`src/rtl/iob_native_arb.sv`:
```
// Round-robin arbiter sharing one native valid/ready master port among N_MASTERS requesters.
// Optional BUSY watchdog enabled by defining IOB_ARB_TIMEOUT_EN.
module iob_native_arb #(
    parameter int N_MASTERS = 2,
    parameter int ADDR_W    = 32,
    parameter int DATA_W    = 32,
    parameter int TIMEOUT   = 255
) (
    input  logic                            clk,
    input  logic                            rst,
    input  logic [N_MASTERS-1:0]            s_valid,
    input  logic [N_MASTERS*ADDR_W-1:0]     s_addr,
    input  logic [N_MASTERS*DATA_W-1:0]     s_wdata,
    input  logic [N_MASTERS*DATA_W/8-1:0]   s_wstrb,
    output logic [N_MASTERS*DATA_W-1:0]     s_rdata,
    output logic [N_MASTERS-1:0]            s_ready,
    output logic                            m_valid,
    output logic [ADDR_W-1:0]               m_addr,
    output logic [DATA_W-1:0]               m_wdata,
    output logic [DATA_W/8-1:0]             m_wstrb,
    input  logic [DATA_W-1:0]               m_rdata,
    input  logic                            m_ready,
    output logic [N_MASTERS-1:0]            grant,
    output logic                            timeout
);

    localparam int STRB_W = DATA_W / 8;
    localparam int IDX_W  = $clog2(N_MASTERS);

    typedef enum logic {
        IDLE = 1'b0,
        BUSY = 1'b1
    } state_t;

    state_t           state;
    logic [IDX_W-1:0] last;
    logic [IDX_W-1:0] owner;
    logic [IDX_W-1:0] winner;
    logic             any_req;
    logic             timeout_hit;
    logic             finish;
    logic             complete;

    // Search starts one past the last owner, so a continuous requester yields to any waiter.
    always_comb begin
        // NOTE: every always_comb output gets a default first so no path can infer a latch.
        winner  = last;
        any_req = 1'b0;
        for (int off = 1; off <= N_MASTERS; off++) begin
            logic [IDX_W:0]   sum;
            logic [IDX_W-1:0] idx;
            sum = {1'b0, last} + (IDX_W+1)'(off);
            if (sum >= (IDX_W+1)'(N_MASTERS))
                sum = sum - (IDX_W+1)'(N_MASTERS);
            idx = sum[IDX_W-1:0];
            if (!any_req && s_valid[idx]) begin
                any_req = 1'b1;
                winner  = idx;
            end
        end
    end

`ifdef IOB_ARB_TIMEOUT_EN
    logic [15:0] tmo_cnt;

    assign timeout_hit = (state == BUSY) && !m_ready && (tmo_cnt == 16'(TIMEOUT));

    always_ff @(posedge clk) begin
        if (rst)
            tmo_cnt <= '0;
        else if (state == IDLE)
            tmo_cnt <= '0;
        else if (!m_ready && !timeout_hit)
            tmo_cnt <= tmo_cnt + 16'd1;
    end
`else
    assign timeout_hit = 1'b0;
`endif

    assign finish   = m_ready || timeout_hit;
    // Gated by rst so an aborted transaction never reports completion.
    assign complete = (state == BUSY) && finish && !rst;
    assign timeout  = timeout_hit && !rst;

    always_ff @(posedge clk) begin
        // NOTE: sequential state uses non-blocking assignments so all registers update together.
        if (rst) begin
            state   <= IDLE;
            grant   <= '0;
            owner   <= '0;
            last    <= IDX_W'(N_MASTERS - 1);
            m_valid <= 1'b0;
        end else begin
            case (state)
                IDLE: begin
                    if (any_req) begin
                        grant   <= N_MASTERS'(1) << winner;
                        owner   <= winner;
                        m_valid <= 1'b1;
                        state   <= BUSY;
                    end
                end
                BUSY: begin
                    if (finish) begin
                        last    <= owner;
                        grant   <= '0;
                        m_valid <= 1'b0;
                        state   <= IDLE;
                    end
                end
                default: state <= IDLE;
            endcase
        end
    end

    // Grant is one-hot or zero, so an AND-OR mux yields zero fields while idle.
    always_comb begin
        m_addr  = '0;
        m_wdata = '0;
        m_wstrb = '0;
        for (int i = 0; i < N_MASTERS; i++) begin
            if (grant[i]) begin
                m_addr  = m_addr  | s_addr [i*ADDR_W +: ADDR_W];
                m_wdata = m_wdata | s_wdata[i*DATA_W +: DATA_W];
                m_wstrb = m_wstrb | s_wstrb[i*STRB_W +: STRB_W];
            end
        end
    end

    always_comb begin
        s_ready = '0;
        s_rdata = '0;
        for (int i = 0; i < N_MASTERS; i++) begin
            if (complete && grant[i]) begin
                s_ready[i]                  = 1'b1;
                s_rdata[i*DATA_W +: DATA_W] = m_ready ? m_rdata : {DATA_W{1'b1}};
            end
        end
    end

endmodule
```
`config.mk`:
```
export PLATFORM = asap7
export DESIGN_NAME = iob_native_arb
export DESIGN_NICKNAME = d
export VERILOG_FILES = /design/src/rtl/iob_native_arb.sv
export SDC_FILE = /design/constraint.sdc
export NUM_CORES = 1
export LEC_CHECK = 0
export BUFFER_PORTS_ARGS = -buffer_cell BUFx2_ASAP7_75t_R
export CORE_MARGIN = 0.75
export CORE_UTILIZATION = 27
export CORNER = BC
export DETAILED_ROUTE_END_ITERATION = 8
export PLACE_DENSITY = 0.8
export SETUP_SLACK_MARGIN = 2.0
export SLEW_MARGIN = 25
export SYNTH_ARGS = -nofsm -noshare
export SYNTH_HDL_FRONTEND = slang
export SYNTH_SLANG_ARGS = --single-unit
```
`constraint.sdc`:
```
# times in ps, capacitances in fF
create_clock -name clk -period 130 [get_ports clk]
set_input_delay 13 -clock clk [delete_from_list [all_inputs] [get_ports clk]]
set_output_delay 13 -clock clk [all_outputs]
set_load 0.5 [all_outputs]
```
==> results.md <==
- Die Y: 10.6 um
- Placed Area: 46.2 sq um
- Clock slew at reported path FFs: 10 ps
- Core area: 80.8 sq um
- Top cell type's share of synthesized area: 40.0%
- Total number of H-tree levels: 1
- Area of the mapped netlist: 22.3 sq um
- DIE WIDTH: 10.6 um
- Max-cap violations: 0
- Diodes inserted: 0
- Antenna Nets Post-Route: 0
- Fin crit period: around 180 ps
- Crit path max fanout: 13
- CTS Buf Count: 3
- Area grow syn2layout: 148%
- Crit-path max cell delay: 50 ps
- CP endpoint kind: primary output
- Final Net Count: 701
- Register area share after synthesis: between 7 and 8%
- Syn Area/Cell: 0.112 sq um
- Average vias per placed instance: 6.75
- Syn Nets: ~370
- Top cell family by delay on the critical path: flip-flops
- Synth top area cells: AO22x1 (40%), AND4x1 (15%), OA21x2 (15%), BUFx2 (9.2%), DFFHQNx1 (7.8%)
- Worst path cell trace: INVx6, AND4x2, BUFx6f, OA21x2, BUFx3
- Placer Congestion: slightly above 0.6
- Commonest non-fill, non-tap cell in the layout: BUFx2
- Initial core utilization: between 20 and 30%
- First-pass GRT wire length: between 2 and 2.5 mm
- TritonCTS clock tree: done
- Synthesis-stage register bit count: 6
- Total track usage: 14.2%
- Pwr Density: 12,400 nW/um^2
- Power Total: 684 uW
- R2R setup slack: -5 ps
- Hold Crit Class: input port to flip-flop
- Cell taking the most area after synthesis: AO22x1
- Measured slew at the worst slew-check pin: 55.6 ps
- Relative slew margins: 82.6%
- Fraction of layout cells with a size suffix above 1: 88.6%
- Post-route DRC: 0
- Post-route cell area: 55.4 sq um
- Status: complete, but fails checks
- Setup WS post-layout: -48.6 ps
- HPWL after detailed placement: 1.02 mm
- IO Pins: 311
- Clk buf depth: 2
- Worst vdd ir: 3.31 mV
- Cell count after synthesis: 200
- RSZ-0062 raised after global routing: yes
- Fin crit share: 137%
- Leakage: 42.7 nW
- Die ar.: 112 sq um
- DR vias: 3,998
- Worst Path Required: 117 ps
- Post-Route WL: 1.43 mm
- PortBufs: 309
- Fin util: 68.5%
- Fin. Hold Viols: 0
- Vias in the first global route: roughly 4,000
- Clock Sinks: 6
- Total iterations of the first detailed-routing run: 3
- Commonest non-fill, non-tap cells in the layout: BUFx2 (184), BUFx3 (135), AO22x2 (67)
- Slew Viols, Final: 0
- Data arrival, critical path: 166 ps
- Violation count after the first detailed-route iteration: between 40 and 50
- Setup WS pre-CTS: -20.1 ps
- Cell row count: 33
- Worst skew pair latency: 27 ps
- WS Path Type: flip-flop to primary output
- Mean routed wirelength per cell: 2.42 um
- Final Setup Violations: 139
- Root buf cell: BUFx2
- Gr ovfl total: 0
- Worst Skew: 1.45 ps
- Crit path buf inv count: 3
- Maximum clock frequency: between 5 and 6 GHz
- Yosys warns: 1
- Largest net degree at the start of global routing: 35
- Netlist cell types: 17
- Crit-path slowest cell: DFFHQNx2
- Failing checks: setup timing
- Worst setup SP type: flip-flop
[per-layer routing]
layer	vias up	GRT usage (%)	wire, um
M2	1875	26.6	401
M3	514	26.8	607
M5	0	7.75	134
M4	149	9.01	287
M7	-	0	0
M1	1460	-	-
M6	0	0	0
[path summary, 6_finish.rpt]
path | depth (start not counted) | end | from
worst max-delay path | 5 | s_rdata[46] | state
worst min-delay path | 3 | state | s_valid[1]
worst max register to register | 5 | state | state
worst min register to register | 1 | m_valid | m_valid
[per-stage QoR]
stage,hold slack (ps),cells,TNS [ps]
global placement,34.6,561,-662
floorplan,7.73,200,-315
CTS,8.46,586,-5177
global route,8.35,592,-6326
detailed placement,36.5,561,-835
finish,9.09,592,-5667
[worst min-delay path, delay by kind of cell]
family	cells	cell delay, ps
AND/OR/NAND/NOR	1	10
buffers and inverters	1	14
AO/OA/AOI/OAI	1	8
[sequential cells by signal, indices dropped and copies added (netlist names)]
| register | cells |
|---|---|
| grant | 2 |
| last | 1 |
| state | 1 |
| m_valid | 1 |
| owner | 1 |
[logic make-up after synthesis]
kind of cell           share of synthesized area [%]
buffers and inverters                           13.7
AOI/OAI and AO/OA                               59.9
other                                          0.196
and+or+nand+nor                                 18.4
DFF                                             7.84
[cells in the mapped netlist]
master,count
AO21x1,7
INVx1,7
AND4x1,33
OR3x1,1
TIELOx1,1
BUFx6f,4
OR2x2,1
NOR2x1,2
AO22x1,68
AND3x1,1
DFFHQNx1,6
AND4x2,1
BUFx2,28
NAND2x1,2
INVx6,1
OA21x2,33
AOI21x1,4
[cell type report]
type	instances	area [sq um]
Fill cell	386	25.5
Timing Repair Buffer	355	32.4
Sequential cell	6	1.76
Tap cell	66	1.92
Inverter	8	0.467
Clock buffer	3	0.219
Multi-Input combinational cell	153	18.5
Tie cell	1	0.0437
[power breakdown]
part | internal (mW) | total, mW | switching, mW | leakage, nW
combinational | 0.354 | 0.544 | 0.190 | 41.6
clock | 0.0307 | 0.0577 | 0.0270 | 0.130
sequential | 0.0772 | 0.0825 | 0.00528 | 0.970
total | 0.462 | 0.684 | 0.223 | 42.7
[what timing repair did]
item	in CTS	in global routing
resized for setup	207	80
cloned	20	3
setup buffers	2	4
endpoints found under the setup margin	139	140
hold buffers	0	0
pin swaps	33	42
Note: power is estimated with default switching activity, not from simulation.
